--- config.mk ---
export PLATFORM = ihp-sg13g2
export DESIGN_NAME = split_sweep_ctrl
export DESIGN_NICKNAME = d
export VERILOG_FILES = /design/src/rtl/split_sweep_pkg.sv /design/src/rtl/split_sweep_next.sv /design/src/rtl/split_sweep_ctrl.sv
export SDC_FILE = /design/constraint.sdc
export NUM_CORES = 1
export LEC_CHECK = 0
export ABC_CLOCK_PERIOD_IN_PS = 1600
export BUFFER_PORTS_ARGS = -buffer_cell sg13g2_buf_2
export CAP_MARGIN = 30
export CORE_MARGIN = 24
export CORE_UTILIZATION = 49
export DETAILED_ROUTE_END_ITERATION = 7
export PLACE_DENSITY = 0.78
export SLEW_MARGIN = 5
export SYNTH_ARGS = -nofsm -noshare
export SYNTH_HDL_FRONTEND = slang
export SYNTH_HIERARCHICAL = 1
export SYNTH_SLANG_ARGS = --single-unit
export TNS_END_PERCENT = 30
--- constraint.sdc ---
create_clock -name clk -period 1.6 [get_ports clk]
set_input_delay 0.08 -clock clk [delete_from_list [all_inputs] [get_ports clk]]
set_output_delay 0.08 -clock clk [all_outputs]
set_load 0.01 [all_outputs]
--- src/rtl/split_sweep_pkg.sv ---
// ============================================================================
// Module  : split_sweep_pkg
// Brief   : Shared FSM state encoding and default LFSR taps for split_sweep_ctrl.
// Rev     : 1.0
// ============================================================================
`default_nettype none

package split_sweep_pkg;

  typedef enum logic [1:0] {
    IDLE = 2'd0,
    EVAL = 2'd1,
    HOLD = 2'd2
  } sweep_state_t;

  // x^32 + x^22 + x^2 + x + 1
  localparam logic [31:0] DEFAULT_TAPS = 32'h8020_0003;

endpackage

`default_nettype wire

--- src/rtl/split_sweep_next.sv ---
// ============================================================================
// Module  : split_sweep_next
// Brief   : Next-candidate and seed-load generator; SPLIT_SWEEP_LFSR_EN selects
//           Galois LFSR stepping, otherwise a wrapping binary counter.
// Rev     : 1.0
// ============================================================================
`default_nettype none

module split_sweep_next #(
  parameter int               WIDTH = 32,
  parameter logic [WIDTH-1:0] TAPS  = '1
) (
  input  logic [WIDTH-1:0] cur,
  input  logic [WIDTH-1:0] seed,
  output logic [WIDTH-1:0] next_val,
  output logic [WIDTH-1:0] load_val
);

`ifdef SPLIT_SWEEP_LFSR_EN
  assign next_val = (cur >> 1) ^ (cur[0] ? TAPS : '0);
  // All-zero is the LFSR's lock-up state, so never start from it.
  assign load_val = (seed == '0) ? WIDTH'(1) : seed;
`else
  logic unused_taps;
  assign unused_taps = ^TAPS;
  assign next_val    = cur + WIDTH'(1);
  assign load_val    = seed;
`endif

endmodule

`default_nettype wire

--- src/rtl/split_sweep_ctrl.sv ---
// ============================================================================
// Module  : split_sweep_ctrl
// Brief   : Sweeps candidates into a split_N checker until a hit or the budget
//           runs out, then offers the outcome on a valid/ready handshake.
//           Build option: SPLIT_SWEEP_LFSR_EN (LFSR candidate order).
// Rev     : 1.0
// ============================================================================
`default_nettype none

module split_sweep_ctrl
  import split_sweep_pkg::*;
#(
  parameter int               WIDTH    = 32,
  parameter int               MAX_ITER = 1024,
  parameter logic [WIDTH-1:0] TAPS     = WIDTH'(DEFAULT_TAPS)
) (
  input  logic                          clk,
  input  logic                          rst,
  input  logic                          start,
  input  logic [WIDTH-1:0]              seed,
  output logic [WIDTH-1:0]              cand,
  input  logic                          sat_in,
  output logic                          busy,
  output logic                          done_valid,
  input  logic                          done_ready,
  output logic                          found,
  output logic [WIDTH-1:0]              result,
  output logic [$clog2(MAX_ITER+1)-1:0] iter_count
);

  localparam int              ITW       = $clog2(MAX_ITER + 1);
  localparam logic [ITW-1:0]  LAST_ITER = ITW'(MAX_ITER - 1);

  sweep_state_t     state, state_nxt;
  logic [WIDTH-1:0] next_val;
  logic [WIDTH-1:0] load_val;
  logic             budget_out;

  split_sweep_next #(
    .WIDTH (WIDTH),
    .TAPS  (TAPS)
  ) u_next (
    .cur      (cand),
    .seed     (seed),
    .next_val (next_val),
    .load_val (load_val)
  );

  // The candidate being evaluated now is number iter_count+1.
  assign budget_out = (iter_count == LAST_ITER);

  always_ff @(posedge clk or posedge rst) begin
    if (rst) begin
      state <= IDLE;
    end else begin
      state <= state_nxt;
    end
  end

  always_comb begin
    state_nxt = state;
    unique case (state)
      IDLE:    if (start)                state_nxt = EVAL;
      EVAL:    if (sat_in || budget_out) state_nxt = HOLD;
      HOLD:    if (done_ready)           state_nxt = IDLE;
      default:                           state_nxt = IDLE;
    endcase
  end

  always_comb begin
    busy       = (state == EVAL);
    done_valid = (state == HOLD);
  end

  always_ff @(posedge clk or posedge rst) begin
    if (rst) begin
      cand       <= '0;
      result     <= '0;
      found      <= 1'b0;
      iter_count <= '0;
    end else begin
      unique case (state)
        IDLE: begin
          if (start) begin
            cand       <= load_val;
            iter_count <= '0;
            found      <= 1'b0;
          end
        end
        EVAL: begin
          iter_count <= iter_count + ITW'(1);
          if (sat_in) begin
            result <= cand;
            found  <= 1'b1;
          end else if (budget_out) begin
            result <= cand;
            found  <= 1'b0;
          end else begin
            cand <= next_val;
          end
        end
        default: ;
      endcase
    end
  end

endmodule

`default_nettype wire
--- ihp-sg13g2_excerpts/config.mk ---
# Some lines of ihp-sg13g2/config.mk
# The design's config.mk overrides what is set with ?=.
export DONT_USE_CELLS += \
sg13g2_lgcp_1 \
sg13g2_sighold \
sg13g2_slgcp_1 \
sg13g2_dfrbp_2
export MIN_ROUTING_LAYER    ?= Metal2
export MAX_ROUTING_LAYER    ?= Metal5
--- ihp-sg13g2_excerpts/tech.lef ---
# Some lines of ihp-sg13g2/lef/sg13g2_tech.lef
LAYER Metal2
  TYPE ROUTING ;
  DIRECTION VERTICAL ;
  PITCH 0.48 ;
  WIDTH 0.20 ;
END Metal2
LAYER Metal3
  TYPE ROUTING ;
  DIRECTION HORIZONTAL ;
  PITCH 0.42 ;
  WIDTH 0.20 ;
END Metal3
LAYER Metal4
  TYPE ROUTING ;
  DIRECTION VERTICAL ;
  PITCH 0.48 ;
  WIDTH 0.20 ;
END Metal4
LAYER Metal5
  TYPE ROUTING ;
  DIRECTION HORIZONTAL ;
  PITCH 0.42 ;
  WIDTH 0.20 ;
END Metal5
# Some lines of ihp-sg13g2/lef/sg13g2_stdcell.lef
SITE CoreSite
  CLASS CORE ;
  SIZE 0.48 BY 3.78 ;
END CoreSite
--- ihp-sg13g2_excerpts/setRC.tcl ---
# Some lines of ihp-sg13g2/setRC.tcl
# kohm/um and pF/um, for estimates until the routed wires are extracted.
set_layer_rc -layer Metal2 -resistance 2.53519E-03 -capacitance 1.69121E-04
set_layer_rc -layer Metal3 -resistance 1.54329E-03 -capacitance 1.82832E-04
set_layer_rc -layer Metal4 -resistance 6.31424E-04 -capacitance 1.66454E-04
set_layer_rc -layer Metal5 -resistance 6.84051E-04 -capacitance 8.57431E-05
set_wire_rc -signal -resistance 2.07259E-03 -capacitance 1.73072E-04
set_wire_rc -clock -resistance 2.48603E-03 -capacitance 1.44812E-04
--- ihp-sg13g2_excerpts/cells.lib ---
/* Excerpt of the cell library that the flow read, with its values unchanged. It holds, for a
   selection of cell families, the type with the most instances after synthesis. It also covers part
   of the worst setup path after synthesis. Some of that path's arcs have their delay table, in
   full. The other tables are samples, cut to their first index points. Everything else is left out.
   */
/* ihp-sg13g2/lib/sg13g2_stdcell_typ_1p20V_25C.lib */
library (sg13g2_stdcell_typ_1p20V_25C) {
  delay_model : table_lookup;
  capacitive_load_unit (1,pf);
  leakage_power_unit : "1pW";
  time_unit : "1ns";
  voltage_unit : "1V";
  nom_temperature : 25;
  nom_voltage : 1.2;
  operating_conditions (sg13g2_stdcell_typ_1p20V_25C) {
    process : 1;
    temperature : 25;
    voltage : 1.2;
  }
  power_lut_template (POWER_7x7ds1) {
    variable_1 : input_transition_time;
    variable_2 : total_output_net_capacitance;
  }
  lu_table_template (TIMING_DELAY_7x7ds1) {
    variable_1 : input_net_transition;
    variable_2 : total_output_net_capacitance;
  }
  power_lut_template (passive_POWER_7x1ds1) {
    variable_1 : input_transition_time;
  }
  cell (sg13g2_buf_1) {
    area : 7.2576;
    cell_leakage_power : 110.317;
    pin (X) {
      direction : "output";
      function : "A";
    }
    pin (A) {
      direction : "input";
      capacitance : 0.00226339;
      rise_capacitance : 0.00229273;
      fall_capacitance : 0.00223405;
    }
  }
  cell (sg13g2_buf_4) {
    area : 14.5152;
    pin (X) {
      direction : "output";
      function : "A";
      timing () {
        related_pin : "A";
        timing_sense : positive_unate;
        timing_type : combinational;
        cell_fall (TIMING_DELAY_7x7ds1) {
          index_1 ("0.0186, 0.0966, 0.174, 0.3294, 0.6408, 1.263, 2.5074");
          index_2 ("0.001, 0.0936, 0.156, 0.2592, 0.432, 0.72, 1.2");
          values ( \
            "0.0624446, 0.126646, 0.162059, 0.219971, 0.3164, 0.47678, 0.744084", \
            "0.0998451, 0.165055, 0.200625, 0.258456, 0.354944, 0.515315, 0.782426", \
            "0.124525, 0.191821, 0.227359, 0.285247, 0.381483, 0.541902, 0.809068", \
            "0.159644, 0.231784, 0.267445, 0.325087, 0.421314, 0.581694, 0.848629", \
            "0.206049, 0.287523, 0.324136, 0.381138, 0.476863, 0.636349, 0.903047", \
            "0.260422, 0.356317, 0.393672, 0.451581, 0.546171, 0.704788, 0.970741", \
            "0.316414, 0.433542, 0.476436, 0.536923, 0.632485, 0.792146, 1.05667" \
          );
        }
      }
    }
    pin (A) {
      direction : "input";
      capacitance : 0.00370215;
      rise_capacitance : 0.0038592;
      fall_capacitance : 0.00354511;
    }
  }
  cell (sg13g2_dfrbpq_1) {
    area : 48.9888;
    cell_leakage_power : 510.516;
    pin (Q) {
      direction : "output";
      function : "IQ";
    }
    pin (CLK) {
      direction : "input";
      capacitance : 0.00276968;
      rise_capacitance : 0.00296935;
      fall_capacitance : 0.00253673;
      internal_power () {
        rise_power (passive_POWER_7x1ds1) {
          index_1 ("0.0186, 0.0966, 0.174");
          values ( \
            "0.0110468, 0.0106605, 0.0106869" \
          );
        }
      }
    }
    pin (D) {
      direction : "input";
      capacitance : 0.00141962;
      rise_capacitance : 0.00140953;
      fall_capacitance : 0.00142972;
    }
    pin (RESET_B) {
      direction : "input";
      capacitance : 0.00508666;
      rise_capacitance : 0.00509659;
      fall_capacitance : 0.00507838;
    }
    ff (IQ,IQN) {
      clear : "RESET_B'";
      clocked_on : "CLK";
      next_state : "D";
    }
  }
  cell (sg13g2_mux2_1) {
    area : 18.144;
    cell_leakage_power : 246.339;
    pin (X) {
      direction : "output";
      function : "(!S*A0)+(S*A1)";
      timing () {
        related_pin : "A0";
        timing_sense : positive_unate;
        timing_type : combinational;
        cell_fall (TIMING_DELAY_7x7ds1) {
          index_1 ("0.0186, 0.0966, 0.174, 0.3294, 0.6408, 1.263, 2.5074");
          index_2 ("0.001, 0.0234, 0.039, 0.0648, 0.108, 0.18, 0.3");
          values ( \
            "0.0971854, 0.171616, 0.209093, 0.267538, 0.363944, 0.523848, 0.790087", \
            "0.128783, 0.204304, 0.241968, 0.300432, 0.396833, 0.557041, 0.823281", \
            "0.152721, 0.23051, 0.268471, 0.327405, 0.423886, 0.583899, 0.850116", \
            "0.188436, 0.271403, 0.310242, 0.369712, 0.466601, 0.626813, 0.893201", \
            "0.238917, 0.332161, 0.371955, 0.432103, 0.529344, 0.689808, 0.956511", \
            "0.307178, 0.415934, 0.45792, 0.520382, 0.617178, 0.778138, 1.04525", \
            "0.401057, 0.532151, 0.580746, 0.646987, 0.747363, 0.908586, 1.17439" \
          );
        }
      }
      internal_power () {
        related_pin : "S";
        rise_power (POWER_7x7ds1) {
          index_1 ("0.0186, 0.0966");
          index_2 ("0.001, 0.0234");
          values ( \
            "0.00907677, 0.00945737", \
            "0.00898543, 0.00934673" \
          );
        }
      }
    }
    pin (A0) {
      direction : "input";
      capacitance : 0.00278055;
      rise_capacitance : 0.00282301;
      fall_capacitance : 0.00273808;
    }
    pin (A1) {
      direction : "input";
      capacitance : 0.00288461;
      rise_capacitance : 0.0029269;
      fall_capacitance : 0.00284232;
    }
    pin (S) {
      direction : "input";
      capacitance : 0.00505031;
      rise_capacitance : 0.00509659;
      fall_capacitance : 0.00500403;
    }
  }
}
== Use of the excerpt's cells after synthesis ==
Instances and area
  mux2_1: number 98, total area 1778.1 sq um
  dfrbpq_1: number 78, total area 3821.1 sq um
  buf_1: number 36, total area 261.3 sq um
  buf_4: number 3, total area 43.5 sq um
  other types (24): number 144, total area 1632.9 sq um
  all cells: number 359, total area 7536.9 sq um

== Worst setup path after synthesis, arc by arc ==
No wires, ideal clock.
Start of the path
  path type: register -> register
  launch clock arrival: 0.0000 ns
Arc by arc
  dfrbpq_1: timing arc CLK->Q, edges rise->rise, slew at the input 0.0000 ns, output load 0.0302 pF, cell delay 0.2313 ns
  nand4_1: timing arc D->Y, edges rise->fall, slew at the input 0.1303 ns, output load 0.0036 pF, cell delay 0.1374 ns
  buf_4: timing arc A->X, edges fall->fall, slew at the input 0.0955 ns, output load 0.0317 pF, cell delay 0.1209 ns
  nor4_2: timing arc A->Y, edges fall->rise, slew at the input 0.0408 ns, output load 0.0270 pF, cell delay 0.2746 ns
  nand4_1: timing arc D->Y, edges rise->fall, slew at the input 0.2935 ns, output load 0.0051 pF, cell delay 0.1825 ns
  xnor2_1: timing arc B->Y, edges fall->fall, slew at the input 0.1104 ns, output load 0.0027 pF, cell delay 0.1149 ns
  mux2_1: timing arc A0->X, edges fall->fall, slew at the input 0.0470 ns, output load 0.0028 pF, cell delay 0.1148 ns
  mux2_1: timing arc A1->X, edges fall->fall, slew at the input 0.0352 ns, output load 0.0014 pF, cell delay 0.1052 ns
At the end point
  arrival: 1.2817 ns
  required time: 1.4778 ns
  setup slack: 0.1961 ns

==> results.rst <==
.. list-table::
   :header-rows: 1

   * - Metric
     - Value
   * - Outcome
     - finished, violations left
   * - Failing checks
     - fanout limit
   * - Antenna-violating nets left
     - 0
   * - Most common library cells after synthesis
     - 98 x sg13g2_mux2_1, 78 x sg13g2_dfrbpq_1, 36 x sg13g2_buf_1
   * - All-Layer GR Usage
     - 7.11%
   * - Hold/Removal Path Class
     - input pin to async pin
   * - Core Box Area
     - 15000 um^2
   * - Number of standard-cell rows in the floorplan
     - 32
   * - Number of top-level pins
     - 115
   * - Final Cycle Share
     - 93.6%
   * - Reg2Reg Depth
     - 6
   * - Average size of a mapped cell
     - 21.0 um^2
   * - Total area of multi-input combinational cells
     - 3220 um^2
   * - Number of design-rule violations left by the first detailed-router iteration
     - 193
   * - Max-fanout violation count
     - 1
   * - Sum of net half-perimeters after detailed placement
     - 12100 um
   * - Clock insertion delay at the later pin of the skew report
     - 0.34 ns
   * - Post-layout total power
     - 9030 uW
   * - TritonCTS clock tree
     - done
   * - WS Path Type
     - flop to flop
   * - Overall die area
     - 29600 um^2
   * - Number of distinct standard cells referenced by the synthesized netlist
     - 28
   * - Cell count after synthesis
     - 359
   * - Final std cell area, no fill
     - 9210 um^2
   * - Area after detailed placement
     - 8480 um^2
   * - Count of buffers inserted at the top-level ports
     - 114
   * - Largest net degree at the start of global routing
     - 17
   * - Wire length per cell after detailed routing
     - 30.4 um
   * - Maximum VDD drop
     - 14.4 mV
   * - Length of the first detailed-routing pass in iterations
     - 4
   * - Final Hold Slack
     - 0.0210 ns
   * - Critical-path cell list
     - nand4_1 > nor4_1 > nand4_1 > xnor2_1 > mux2_1 > mux2_1
   * - Wire length of the first global-routing pass
     - 23200 um
   * - Slew at the pin with the worst max-slew slack
     - 0.349 ns
   * - Library cell with the largest summed area after synthesis
     - sg13g2_dfrbpq_1
   * - Static power due to leakage
     - 0.433 uW
   * - Sum Neg Setup Slack
     - 0 ns
   * - Clock buffers created by TritonCTS
     - 17
   * - Overall die width
     - 172 um
   * - Metal3 wire length
     - 7000 um
   * - Postcts setup bufs
     - 0
   * - CTS root buffer
     - sg13g2_buf_4
   * - Worst-case clock skew
     - 0.0116 ns
   * - Maximum Capacitance Violations
     - 0
   * - Final worst path period need
     - 1.50 ns
   * - Top-area cell type share of the netlist area
     - 50.7%
   * - Remaining global-route overflow
     - 0
   * - Number of buffers on the longest clock path
     - 2
   * - Most repeated cell in the gate-level netlist after synthesis
     - sg13g2_mux2_1
   * - Total power per unit cell area
     - 980 nW/um^2
   * - Number of buffer and inverter stages on the critical path
     - 0
   * - Warnings from Yosys
     - 4
   * - Vias/cell
     - 5.96
   * - Final wirelength
     - 15600 um
   * - Commonest register cell after synthesis
     - sg13g2_dfrbpq_1
   * - Required time of the worst setup path
     - 1.82 ns
   * - Wire length on Metal2
     - 8460 um
   * - Die H
     - 172 um
   * - Total nets after synthesis
     - 396
   * - Post-Route Utilization
     - 61.5%
   * - Synth Cell Area
     - 7540 um^2
   * - Total area of sequential cells
     - 3820 um^2
   * - Number of H-tree levels
     - 4
   * - Share of layout cells above drive strength 1
     - 28.3%
   * - Family with the most delay on the worst path
     - simple AND/OR/NAND/NOR gates
   * - Total inserted antenna cells
     - 0
   * - Upper clock frequency limit
     - 667 MHz
   * - Critical Path Fanout Max
     - 8
   * - Reg2reg start
     - cand[17]$_DFFE_PP0P_
   * - Final Net Count
     - 550
   * - Capturing point of the worst reg2reg path
     - cand[31]$_DFFE_PP0P_
   * - CTS Sinks
     - 78
   * - Routed via count
     - 3059
   * - Worst path slowest cell
     - sg13g2_nor4_1
   * - Count of inserted tapcells
     - 0
   * - Worst Setup End Kind
     - flop
   * - Effective utilization at floorplan
     - 50.3%
   * - Synthesis-to-layout area growth
     - 22.2%
   * - RSZ-0062 raised after global routing
     - yes
   * - Final Slew Violations
     - 0
   * - Setup violators final
     - 0
   * - Number of flip-flops and latches in the synthesized netlist
     - 78
   * - Setup crit start
     - cand[17]$_DFFE_PP0P_
   * - Cells taking the most area after synthesis
     - sg13g2_dfrbpq_1 51%, sg13g2_mux2_1 24%, sg13g2_xnor2_1 6.0%
   * - Fill cell instance count of the final layout
     - 733
   * - RD Place Congestion
     - 0.544
   * - Remaining routing DRC violations
     - 0
   * - Relative slew slack
     - 86.1%
   * - Largest stage delay, worst path
     - 0.34 ns
   * - Total length of routed Metal4 wires
     - 141 um
   * - Via count of the first global-routing pass
     - 3226
   * - Proportion of synthesized chip area in sequential cells
     - 50.7%
   * - Slack of the worst reg-to-reg path
     - 0.10 ns
   * - Data arrival at the endpoint of the critical path
     - 1.71 ns
   * - Category of the worst setup path launch point
     - flop
   * - Clock input transition at the sequential cells of the worst setup and hold paths
     - 0.03 ns
   * - Number of antenna violations at the first check in global routing
     - 0
   * - Hold Violations, Final
     - 0
==> kinds of logic (layout without fill, tap and decap cells) <==
group                  Yosys count  in the layout  share of synthesized area, %
buffers and inverters           55            209                          6.69
AND/OR/NAND/NOR                 83             83                          10.7
AO/OA/AOI/OAI                    7              7                         0.962
flip-flops                      78             78                          50.7
multiplexers                    98             98                          23.6
XOR/XNOR                        38             38                          7.32
==> through the flow <==
stage	cells	setup WS, ns
after detailed placement	475	0.123
after CTS	496	0.113
final	513	0.102
after floorplan	359	0.196
after global routing	513	-0.00374
after global placement	475	0.164
==> worst reg2reg max path, stage delays in order (launching register included) <==
cell and delay, ns:
sg13g2_dfrbpq_1 0.28, sg13g2_nand4_1 0.21, sg13g2_nor4_1 0.34, sg13g2_nand4_1 0.20, sg13g2_xnor2_1 0.12, sg13g2_mux2_1 0.12
sg13g2_mux2_1 0.11
==> worst max-delay path by stage <==
stage | to | slack [ns] | cells after the start
finish | cand[31]$_DFFE_PP0P_ | 0.10 | 6
global route | cand[31]$_DFFE_PP0P_ | -0.004 | 8
CTS | result[10]$_DFFE_PP0P_ | 0.11 | 6
detailed placement | cand[11]$_DFFE_PP0P_ | 0.12 | 7
global placement | cand[24]$_DFFE_PP0P_ | 0.16 | 6
floorplan | cand[25]$_DFFE_PP0P_ | 0.20 | 7
==> layout by cell type (no fill, tap or decap), types with 7 or more instances in the layout <==
cell and count:
sg13g2_xor2_1 7, sg13g2_dlygate4sd3_1 19, sg13g2_nand3_1 10, sg13g2_nor2_1 12, sg13g2_buf_1 40, sg13g2_inv_1 10, sg13g2_dfrbpq_1 78, sg13g2_nand4_1 18
sg13g2_nor4_1 7, sg13g2_xnor2_1 31, sg13g2_mux2_1 98, sg13g2_nand2_1 15, sg13g2_buf_2 121, sg13g2_buf_8 16
==> final cells by class <==
type	instances	share of cell area, %
clock buffers	17	4.26
clock inverters	2	0.118
inverters	9	0.552
multi-input cells	226	35.0
flip-flops and latches	78	41.5
repair buffers	181	18.6
==> repair_timing <==
item	in CTS	in global routing
gates resized for setup	0	3
endpoints found under the setup margin	0	13
hold buffers	2	17
endpoints found under the hold margin	2	17
==> state kept, by name, indices dropped and copies added (netlist names) <==
register / count
found: 1
state: 2
cand: 32
iter_count: 11
result: 32
==> power breakdown <==
group | total, uW | internal [uW] | switching, uW
Sequential | 4440 | 3910 | 536
Combinational | 3330 | 1910 | 1420
Clock | 1260 | 757 | 501
==> layer usage <==
layer	share of wire (%)	global-route usage [%]
Metal2	54	17.5
Metal3	45	11.6
Metal4	0.90	0
Metal5	0.045	0
No activity file was read; power rests on OpenSTA's default activity.
